==> src/rtl/memory_serial_controller_if.sv <==
// Host-side command/response bundle for the memory serial controller.
interface memory_serial_controller_if #(
  parameter int DATA_SIZE = 64,
  parameter int GEN_WIDTH = 16
);
  logic                 cmd_valid;
  logic                 cmd_ready;
  logic [1:0]           cmd_op;
  logic [DATA_SIZE-1:0] cmd_data;
  logic [GEN_WIDTH-1:0] cmd_gens;
  logic                 rsp_valid;
  logic                 rsp_ready;
  logic [DATA_SIZE-1:0] rsp_data;

  modport master (
    output cmd_valid, cmd_op, cmd_data, cmd_gens, rsp_ready,
    input  cmd_ready, rsp_valid, rsp_data
  );

  modport slave (
    input  cmd_valid, cmd_op, cmd_data, cmd_gens, rsp_ready,
    output cmd_ready, rsp_valid, rsp_data
  );
endinterface

==> src/rtl/memory_serial_controller.sv <==
// Sequences serial LOAD / circular READ / RUN on the system memory and
// deserializes the readout into a parallel response.
//
// state   | meaning
// IDLE    | waiting for a command, cmd_ready high
// LOAD    | load_mode high, shifting the word out MSB first
// READ    | output_mode high for DATA_SIZE cycles (full rotation)
// DRAIN   | one extra cycle to capture the last registered bit
// RESP    | rsp_valid high until rsp_ready
// RUN     | run_mode high for cmd_gens cycles
module memory_serial_controller #(
  parameter int DATA_SIZE = 64,
  parameter int GEN_WIDTH = 16
) (
  input  logic                       clk,
  input  logic                       reset,
  memory_serial_controller_if.slave  bus,
  output logic                       mem_serial_in,
  input  logic                       mem_serial_out,
  output logic                       load_mode,
  output logic                       output_mode,
  output logic                       run_mode,
  output logic                       busy
);

  localparam int CNT_W = (GEN_WIDTH > $clog2(DATA_SIZE)) ? GEN_WIDTH : $clog2(DATA_SIZE);
  localparam logic [CNT_W-1:0] CNT_LAST = CNT_W'(DATA_SIZE - 1);
  localparam logic [CNT_W-1:0] CNT_ONE  = CNT_W'(1);

  typedef enum logic [2:0] {
    S_IDLE, S_LOAD, S_READ, S_DRAIN, S_RESP, S_RUN
  } state_t;

  state_t               state_q, state_d;
  logic [CNT_W-1:0]     cnt_q, cnt_d;
  logic [DATA_SIZE-1:0] shift_q, shift_d;
  logic [DATA_SIZE-1:0] cap_q, cap_d;
  logic [DATA_SIZE-1:0] rsp_q, rsp_d;
  logic                 sample_q;
  logic                 accept;

  always_ff @(posedge clk) begin
    if (!reset) begin
      state_q  <= S_IDLE;
      cnt_q    <= '0;
      shift_q  <= '0;
      cap_q    <= '0;
      rsp_q    <= '0;
      sample_q <= 1'b0;
    end else begin
      state_q  <= state_d;
      cnt_q    <= cnt_d;
      shift_q  <= shift_d;
      cap_q    <= cap_d;
      rsp_q    <= rsp_d;
      // memory output is registered, so its bit is valid one cycle after output_mode
      sample_q <= (state_q == S_READ);
    end
  end

  always_comb begin
    state_d = state_q;
    cnt_d   = cnt_q;
    shift_d = shift_q;
    cap_d   = cap_q;
    rsp_d   = rsp_q;
    accept  = bus.cmd_valid && bus.cmd_ready;

    if (sample_q) cap_d = {cap_q[DATA_SIZE-2:0], mem_serial_out};

    case (state_q)
      S_IDLE: begin
        if (accept) begin
          case (bus.cmd_op)
            2'd0: begin
              state_d = S_LOAD;
              shift_d = bus.cmd_data;
              cnt_d   = CNT_LAST;
            end
            2'd1: begin
              state_d = S_READ;
              cnt_d   = CNT_LAST;
            end
            2'd2: begin
              if (bus.cmd_gens != '0) begin
                state_d = S_RUN;
                cnt_d   = CNT_W'(bus.cmd_gens) - CNT_ONE;
              end
            end
            default: ;
          endcase
        end
      end
      S_LOAD: begin
        shift_d = {shift_q[DATA_SIZE-2:0], 1'b0};
        if (cnt_q == '0) state_d = S_IDLE;
        else             cnt_d   = cnt_q - CNT_ONE;
      end
      S_READ: begin
        if (cnt_q == '0) state_d = S_DRAIN;
        else             cnt_d   = cnt_q - CNT_ONE;
      end
      S_DRAIN: begin
        state_d = S_RESP;
        rsp_d   = {cap_q[DATA_SIZE-2:0], mem_serial_out};
      end
      S_RESP: begin
        if (bus.rsp_ready) state_d = S_IDLE;
      end
      S_RUN: begin
        if (cnt_q == '0) state_d = S_IDLE;
        else             cnt_d   = cnt_q - CNT_ONE;
      end
      default: state_d = S_IDLE;
    endcase
  end

  assign load_mode     = (state_q == S_LOAD);
  assign output_mode   = (state_q == S_READ);
  assign run_mode      = (state_q == S_RUN);
  assign busy          = (state_q != S_IDLE);
  assign mem_serial_in = load_mode & shift_q[DATA_SIZE-1];
  assign bus.cmd_ready = (state_q == S_IDLE) && reset;
  assign bus.rsp_valid = (state_q == S_RESP);
  assign bus.rsp_data  = rsp_q;

endmodule

==> src/flat_wrapper.sv <==
// flat-port wrapper written by rule: the top's interface ports become plain ports
module memory_serial_controller_flat 
#(
  parameter int DATA_SIZE = 64,
  parameter int GEN_WIDTH = 16
)
  (clk, reset, mem_serial_in, mem_serial_out, load_mode, output_mode, run_mode, busy, bus_cmd_valid, bus_cmd_op, bus_cmd_data, bus_cmd_gens, bus_rsp_ready, bus_cmd_ready, bus_rsp_valid, bus_rsp_data);
  memory_serial_controller_if #(.DATA_SIZE(DATA_SIZE), .GEN_WIDTH(GEN_WIDTH)) bus_i ();
  input  logic clk;
  input  logic reset;
  output logic mem_serial_in;
  input  logic mem_serial_out;
  output logic load_mode;
  output logic output_mode;
  output logic run_mode;
  output logic busy;
  input wire logic [$bits(bus_i.cmd_valid)-1:0] bus_cmd_valid;
  input wire logic [$bits(bus_i.cmd_op)-1:0] bus_cmd_op;
  input wire logic [$bits(bus_i.cmd_data)-1:0] bus_cmd_data;
  input wire logic [$bits(bus_i.cmd_gens)-1:0] bus_cmd_gens;
  input wire logic [$bits(bus_i.rsp_ready)-1:0] bus_rsp_ready;
  output wire logic [$bits(bus_i.cmd_ready)-1:0] bus_cmd_ready;
  output wire logic [$bits(bus_i.rsp_valid)-1:0] bus_rsp_valid;
  output wire logic [$bits(bus_i.rsp_data)-1:0] bus_rsp_data;
  assign bus_i.cmd_valid = bus_cmd_valid;
  assign bus_i.cmd_op = bus_cmd_op;
  assign bus_i.cmd_data = bus_cmd_data;
  assign bus_i.cmd_gens = bus_cmd_gens;
  assign bus_i.rsp_ready = bus_rsp_ready;
  assign bus_cmd_ready = bus_i.cmd_ready;
  assign bus_rsp_valid = bus_i.rsp_valid;
  assign bus_rsp_data = bus_i.rsp_data;
  memory_serial_controller #(.DATA_SIZE(DATA_SIZE), .GEN_WIDTH(GEN_WIDTH)) u_core (.clk(clk), .reset(reset), .bus(bus_i), .mem_serial_in(mem_serial_in), .mem_serial_out(mem_serial_out), .load_mode(load_mode), .output_mode(output_mode), .run_mode(run_mode), .busy(busy));
endmodule
==> config.mk <==
export PLATFORM = ihp-sg13g2
export DESIGN_NAME = memory_serial_controller_flat
export DESIGN_NICKNAME = d
export VERILOG_FILES = /design/src/rtl/memory_serial_controller_if.sv /design/src/rtl/memory_serial_controller.sv /design/src/flat_wrapper.sv
export SDC_FILE = /design/constraint.sdc
export NUM_CORES = 1
export LEC_CHECK = 0
export BUFFER_PORTS_ARGS = -buffer_cell sg13g2_buf_2
export CORE_ASPECT_RATIO = 0.75
export CORE_UTILIZATION = 27
export DETAILED_ROUTE_END_ITERATION = 16
export PLACE_DENSITY = 0.54
export SLEW_MARGIN = 0
export SYNTH_ARGS = -nofsm -noshare
export SYNTH_HDL_FRONTEND = slang
export SYNTH_SLANG_ARGS = --single-unit
==> constraint.sdc <==
create_clock -name clk -period 3.89 [get_ports clk]
set_clock_uncertainty 0.1 [all_clocks]
set_input_delay 0.778 -clock clk [delete_from_list [all_inputs] [get_ports clk]]
set_output_delay 0.778 -clock clk [all_outputs]
set_load 0.03 [all_outputs]
==> impl_metrics.ini, run 1 <==
[run_status]
status = finished, final reports clean

[finish]
nFillCells = 4497
n_antenna_cell = 0
stdcell_area_um2 = 23400
fin_nets = 1569
drive_gt1_share_pct = 13.8
area_growth_pct = 23.5
final_cell_mix = dfrbpq_1, tiehi, buf_2, nor2_1, mux2_1

[timing]
finalCritPeriodShare_pct = 62.2
drv_fanout = 0
finalSetupViolations = 0
min_period_ns = 2.42
slew_headroom_pct = 75.6
worst_slew_pin_slew_ns = 0.611
postLayoutSetupSlackWorst_ns = 1.47
grt_setup_unrepaired = no
setup_tns_ns = 0
fmax_mhz = 414
finalHoldViolations = 0
maxSlewViolCount = 0

[worst_setup_path]
critical_path_arrival_ns = 1.54
path_cells = nor2b_1 -> nand2_1 -> inv_1 -> buf_1 -> buf_1 -> and2_1 -> buf_2
slowest_delay_ns = 0.24
crit_family = buffers and inverters
r2r_start = u_core.state_q[0]
endpoint_kind = output port
path_common_cell = buf_1
critPathLaunch = u_core.state_q[0]
slowest_stage = dfrbpq_1
worstPathMaxFanout = 8
cp_num_buf_inv = 4
critPathLaunchType = register
required_ns = 3.01
path_class = register to output port

[die]
tapCellCount = 0
die_h_um = 265
core_um2 = 69300
die-area_um2 = 90300
die_w_um = 341
start_util_pct = 27.4
io_pins = 158
row_count = 60

[drt]
ant_nets = 0
wl_per_cell_um = 25.3
via_count = 7947
viasPerCell = 5.36
wl_mm = 37.5
drt_iter0_drc = 306
wl_metal2_mm = 19.8
wl_metal3_mm = 17.4
firstDrtPassIters = 4
wl_metal4_um = 302
detail_route.drc_violations = 0

[yosys]
synthCells = 1061
syn-cell-area_um2 = 19000
yosysSeqAreaShare_pct = 54.5
synth-seq-cells = 211
synth_warnings = 1
postSynthAreaPerCell_um2 = 17.9
yosysUniqueCellTypes = 36

[clocking]
ctsResizeCount = 0
htreeDepth = 2
cts_tree = done
postCtsSetupRepairBufs = 0
clkLatencyLatePin_ns = 0.25
ctsHoldBuffers = 0
clk_pin_slew_ns = 0.03
cts.root.buffer_cell = buf_16
cts.sinks = 211
numCtsBuffers = 32
clockBufferDepth = 3

[global_route]
overflow = 0
grt_max_degree = 9
grt_first_pass_wirelength_mm = 58.6
track_usage_pct = 5.43
antenna_found_initial = 0
grt_pass1_vias = 8536

[run]
max_cap_violations = 0

[worst_hold_path]
hp-start = u_core.shift_q[60]
hold_class = register to register

[place]
hpwl_mm = 29.4
pre_cts_ws_ns = 1.26
dpl-instance-area_um2 = 21900
gp_congestion = 0.496
io_buffers = 157

[pwr]
power.total_mw = 6.45
power_leakage_nw = 2980
powerDensity_nw_per_um2 = 275
ir_worst_vdd_mv = 3.63
[flip-flops by register name, indices dropped and copies added, names as in the netlist]
| signal | count |
|---|---|
| u_core.shift_q | 64 |
| u_core.bus.rsp_data | 64 |
| u_core.state_q | 3 |
| u_core.cnt_q | 16 |
| u_core.cap_q | 63 |
| u_core.sample_q | 1 |
[cells by family (layout without fill, tap and decap cells)]
family	count (synthesis)	after routing	share of synthesized area, %
mux	128	128	12.2
flops	211	211	54.5
compound gates	125	125	6.15
simple gates	490	490	21.8
buf+inv	97	308	4.60
other cells	1	211	0.0382
xor+xnor	9	9	0.688
[Yosys cell counts]
master	n	share of area, %
dfrbpq_1	211	54
nor2_1	148	5.7
mux2_1	128	12
and2_1	80	3.8
a21oi_1	79	3.8
nand2_1	75	2.9
nor3_1	75	3.6
nand2b_1	67	3.2
buf_1	63	2.4
o21ai_1	33	1.6
nand3_1	14	0.67
buf_2	12	0.57
inv_1	10	0.29
a22oi_1	9	0.51
nor4_1	7	0.40
buf_8	6	0.75
xor2_1	6	0.46
buf_4	4	0.31
or4_1	4	0.31
nor2b_1	3	0.14
or2_2	3	0.17
xnor2_1	3	0.23
a21o_1	2	0.13
a221oi_1	2	0.15
nand4_1	2	0.11
nor4_2	2	0.23
or2_1	2	0.096
or3_1	2	0.13
or3_2	2	0.15
and3_1	1	0.067
buf_16	1	0.24
inv_2	1	0.038
nand2_2	1	0.057
nand3b_1	1	0.067
or4_2	1	0.086
tiehi	1	0.038
[tightest hold or removal path, cell delays in order (launching register included)]
cell and delay [ns]:
dfrbpq_1 0.17, nor2_1 0.06, nor3_1 0.04
[per-stage QoR]
stage	std cells	hold WS [ns]	utilization, %
after floorplan	1271	0.175	-
after global placement	1448	0.198	31.6
after detailed placement	1448	0.201	31.6
after CTS	1482	0.198	33.8
after global routing	1482	0.216	33.8
final	1482	0.206	33.8
[area by class of cell]
cell class	count	area (um^2)	area share (%)
multi-input combinational	752	7770	33.1
sequential	211	10300	44.1
timing repair buffer	263	2200	9.40
tie	211	1530	6.53
clock buffer	34	1540	6.58
inverter	11	61.7	0.263
[worst paths after layout]
path,endpoint,slack (ns),cells past startpoint
setup / recovery,mem_serial_in,1.47,7
hold / removal,u_core.shift_q[61],0.21,2
setup reg to reg,u_core.shift_q[53],1.71,7
hold reg to reg,u_core.shift_q[61],0.21,2
[where the power goes]
part	total (mW)	internal, mW	switching (mW)
combinational	1.04	0.455	0.580
sequential	3.48	3.36	0.123
clock	1.94	1.27	0.663
total	6.45	5.08	1.37
[per-layer routing]
layer,share of wire (%),global-route usage (%),vias to the layer above
Metal5,0.0080,0,-
Metal4,0.81,0,2
Metal3,46,9.23,49
Metal2,53,12.8,3533
Metal1,-,-,4363
No activity file was read; power rests on OpenSTA's default activity.
==> inputs of run 2 (changes only) <==
Settings changed: ABC_AREA from default to 1.
Clock period 3.89 ns to 2.45 ns, I/O delays scaled along.
==> run 2 against run 1 <==
Effect of this change:
- via count grew 4.5%
- setup slack lost 1.2 ns
- critical path depth grew 7
- non-clock buffer count grew 26
- routed wire length shrank 4.9%
- critical endpoint is now u_core.cnt_q[7]
- global-route usage is essentially flat
- critical path type is now register to register
- die area shrank 4.2%
- core utilization grew 1.2 points
- sequential power grew 75%
==> impl_metrics.ini, run 2 <==
[run_status]
status = finished, final reports clean

[yosys]
synthCells = 1112
synth_area_leaders = dfrbpq_1, a21oi_1, o21ai_1, nor2b_1, buf_1
synth_most_common_cell = a21oi_1
yosysTopAreaCellShare_pct = 57.2
synth_common_cells = a21oi_1, dfrbpq_1, o21ai_1
synth_warnings = 1
yosysUniqueCellTypes = 26
yosysSeqAreaShare_pct = 57.2
syn-cell-area_um2 = 18100
postSynthAreaPerCell_um2 = 16.3
synth_ff_type = dfrbpq_1
synth_top_area_cell = dfrbpq_1
synth-seq-cells = 211

[worst_hold_path]
hp-start = u_core.cap_q[33]
hold_class = register to register
hold_path_depth = 2
holdPathEnd = u_core.bus.rsp_data[34]

[drt]
wl_per_cell_um = 22.9
drt_iter0_drc = 330
ant_nets = 0
viasPerCell = 5.33
detail_route.drc_violations = 0
wl_mm = 35.6
firstDrtPassIters = 6
via_count = 8304

[timing]
finalSetupViolations = 0
grt_setup_unrepaired = no
drv_fanout = 0
min_period_ns = 2.15
fmax_mhz = 466
setup_tns_ns = 0
worst_slew_pin_slew_ns = 0.664
finalCritPeriodShare_pct = 87.7
finalHoldViolations = 0
slew_headroom_pct = 73.5
postLayoutSetupSlackWorst_ns = 0.302
maxSlewViolCount = 0

[finish]
regArea_um2 = 10300
fin_nets = 1646
final_cell_mix = a21oi_1, dfrbpq_1, tiehi, o21ai_1, buf_2
drive_gt1_share_pct = 15.8
multiInputGateArea_um2 = 6530
nFillCells = 4262
n_antenna_cell = 0
area_growth_pct = 26.8
layout_commonest_cell = a21oi_1

[die]
die_h_um = 259
core_um2 = 65500
tapCellCount = 0
start_util_pct = 27.6
io_pins = 158
row_count = 58
die-area_um2 = 86500
die_w_um = 334

[worst_setup_path]
critPathLaunchType = register
cp_num_buf_inv = 1
path_class = register to register
slowest_delay_ns = 0.21
worstPathMaxFanout = 8
worstReg2RegEnd = u_core.cnt_q[7]
endpoint_kind = register
required_ns = 2.48
r2r_start = u_core.cnt_q[0]
rrSetupSlack_ns = 0.30
slowest_stage = dfrbpq_1
r2r_cells = 14
critical_path_arrival_ns = 2.18
path_cells = nor2_2 -> nand4_1 -> nor3_2 -> nand3_1 -> nor3_2 -> nand3_1 -> nor2_2 -> nand3_1 -> nor2_2 -> nor2_2 -> buf_1 -> nand2_1 -> nand2_1 -> nor2_1
path_common_cell = nor2_2
crit_family = simple AND/OR/NAND/NOR gates

[clocking]
numCtsBuffers = 32
htreeDepth = 2
cts.sinks = 211
postCtsSetupRepairBufs = 0
cts.root.buffer_cell = buf_16
clockBufferDepth = 3
ctsResizeCount = 0
clk_pin_slew_ns = 0.03
cts_tree = done
clkLatencyLatePin_ns = 0.26
ctsHoldBuffers = 0

[global_route]
grt_first_pass_wirelength_mm = 56.2
grt_pass1_vias = 8825
overflow = 0
track_usage_pct = 5.39
grt_max_degree = 9
antenna_found_initial = 0

[place]
io_buffers = 157
gp_congestion = 0.482
hpwl_mm = 28.2
pre_cts_ws_ns = 0.145

[run]
max_cap_violations = 0

[pwr]
powerDensity_nw_per_um2 = 502
power.total_mw = 11.5
power_leakage_nw = 2760
ir_worst_vdd_mv = 4.37
## run 2: changes by cell type in the layout (fill, tap and decap cells not counted), sizes merged, moves of 26 or more
cell and change:
a21oi +182, and2 -80, buf +26, inv +84, mux2 -128, nand2b -63
nor2 -97, nor2b +68, nor3 -65, o21ai +165
## run 2: cell families (layout without fill, tap and decap cells)
| logic type | Yosys count | count (layout) | synth area share [%] |
|---|---|---|---|
| AO/OA/AOI/OAI | 469 | 469 | 23.6 |
| XOR/XNOR | 12 | 12 | 0.963 |
| buffers and inverters | 181 | 418 | 6.70 |
| flip-flops | 211 | 211 | 57.2 |
| other | 1 | 211 | 0.0401 |
| AND/OR/NAND/NOR | 238 | 238 | 11.5 |
## run 2: worst max path at each step
stage	startpoint	slack (ns)	cells past startpoint	to
finish	u_core.cnt_q[0]	0.30	14	u_core.cnt_q[7]
detailed placement	bus_cmd_gens[0]	0.15	13	u_core.cnt_q[7]
global placement	bus_cmd_gens[1]	0.18	13	u_core.cnt_q[7]
global route	u_core.cnt_q[0]	0.07	14	u_core.cnt_q[7]
floorplan	bus_cmd_gens[1]	0.48	12	u_core.cnt_q[14]
CTS	u_core.cnt_q[0]	0.31	14	u_core.cnt_q[7]
## run 2: report_power, final
part,switching (mW),internal (mW)
registers,0.292,5.80
logic,1.41,0.944
clock network,1.03,2.02
total,2.74,8.76
## run 2: stage by stage
| step | hold slack, ns | cells | utilization, % | instance area, um^2 |
|---|---|---|---|---|
| finish | 0.201 | 1559 | 35.0 | 22900 |
| global placement | 0.193 | 1525 | 32.7 | 21400 |
| detailed placement | 0.196 | 1525 | 32.7 | 21400 |
| floorplan | 0.167 | 1322 | - | 19600 |
| CTS | 0.200 | 1559 | 35.0 | 22900 |
| global route | 0.217 | 1559 | 35.0 | 22900 |
## run 2: area by class of cell
type / count / share of cell area (%)
Sequential cell: 211 / 45.1
Multi-Input combinational cell: 719 / 28.5
Timing Repair Buffer: 289 / 10.8
Clock buffer: 34 / 6.72
Tie cell: 211 / 6.68
Inverter: 95 / 2.28
## run 2: worst register-to-register path: stages, from the launching register on
cell and delay, ns:
dfrbpq_1 0.21, nor2_2 0.11, nand4_1 0.18, nor3_2 0.18
nand3_1 0.19, nor3_2 0.13, nand3_1 0.20, nor2_2 0.08
nand3_1 0.14, nor2_2 0.08, nor2_2 0.10, buf_1 0.16
nand2_1 0.06, nand2_1 0.05, nor2_1 0.06
## run 2: metal layers
layer	wire length [um]	global-route usage (%)	share of wire [%]	vias to the layer above
Metal1	-	-	-	4603
Metal5	0	0	0	-
Metal4	255	0	0.72	0
Metal2	17700	11.8	50	3647
Metal3	17700	9.85	50	54
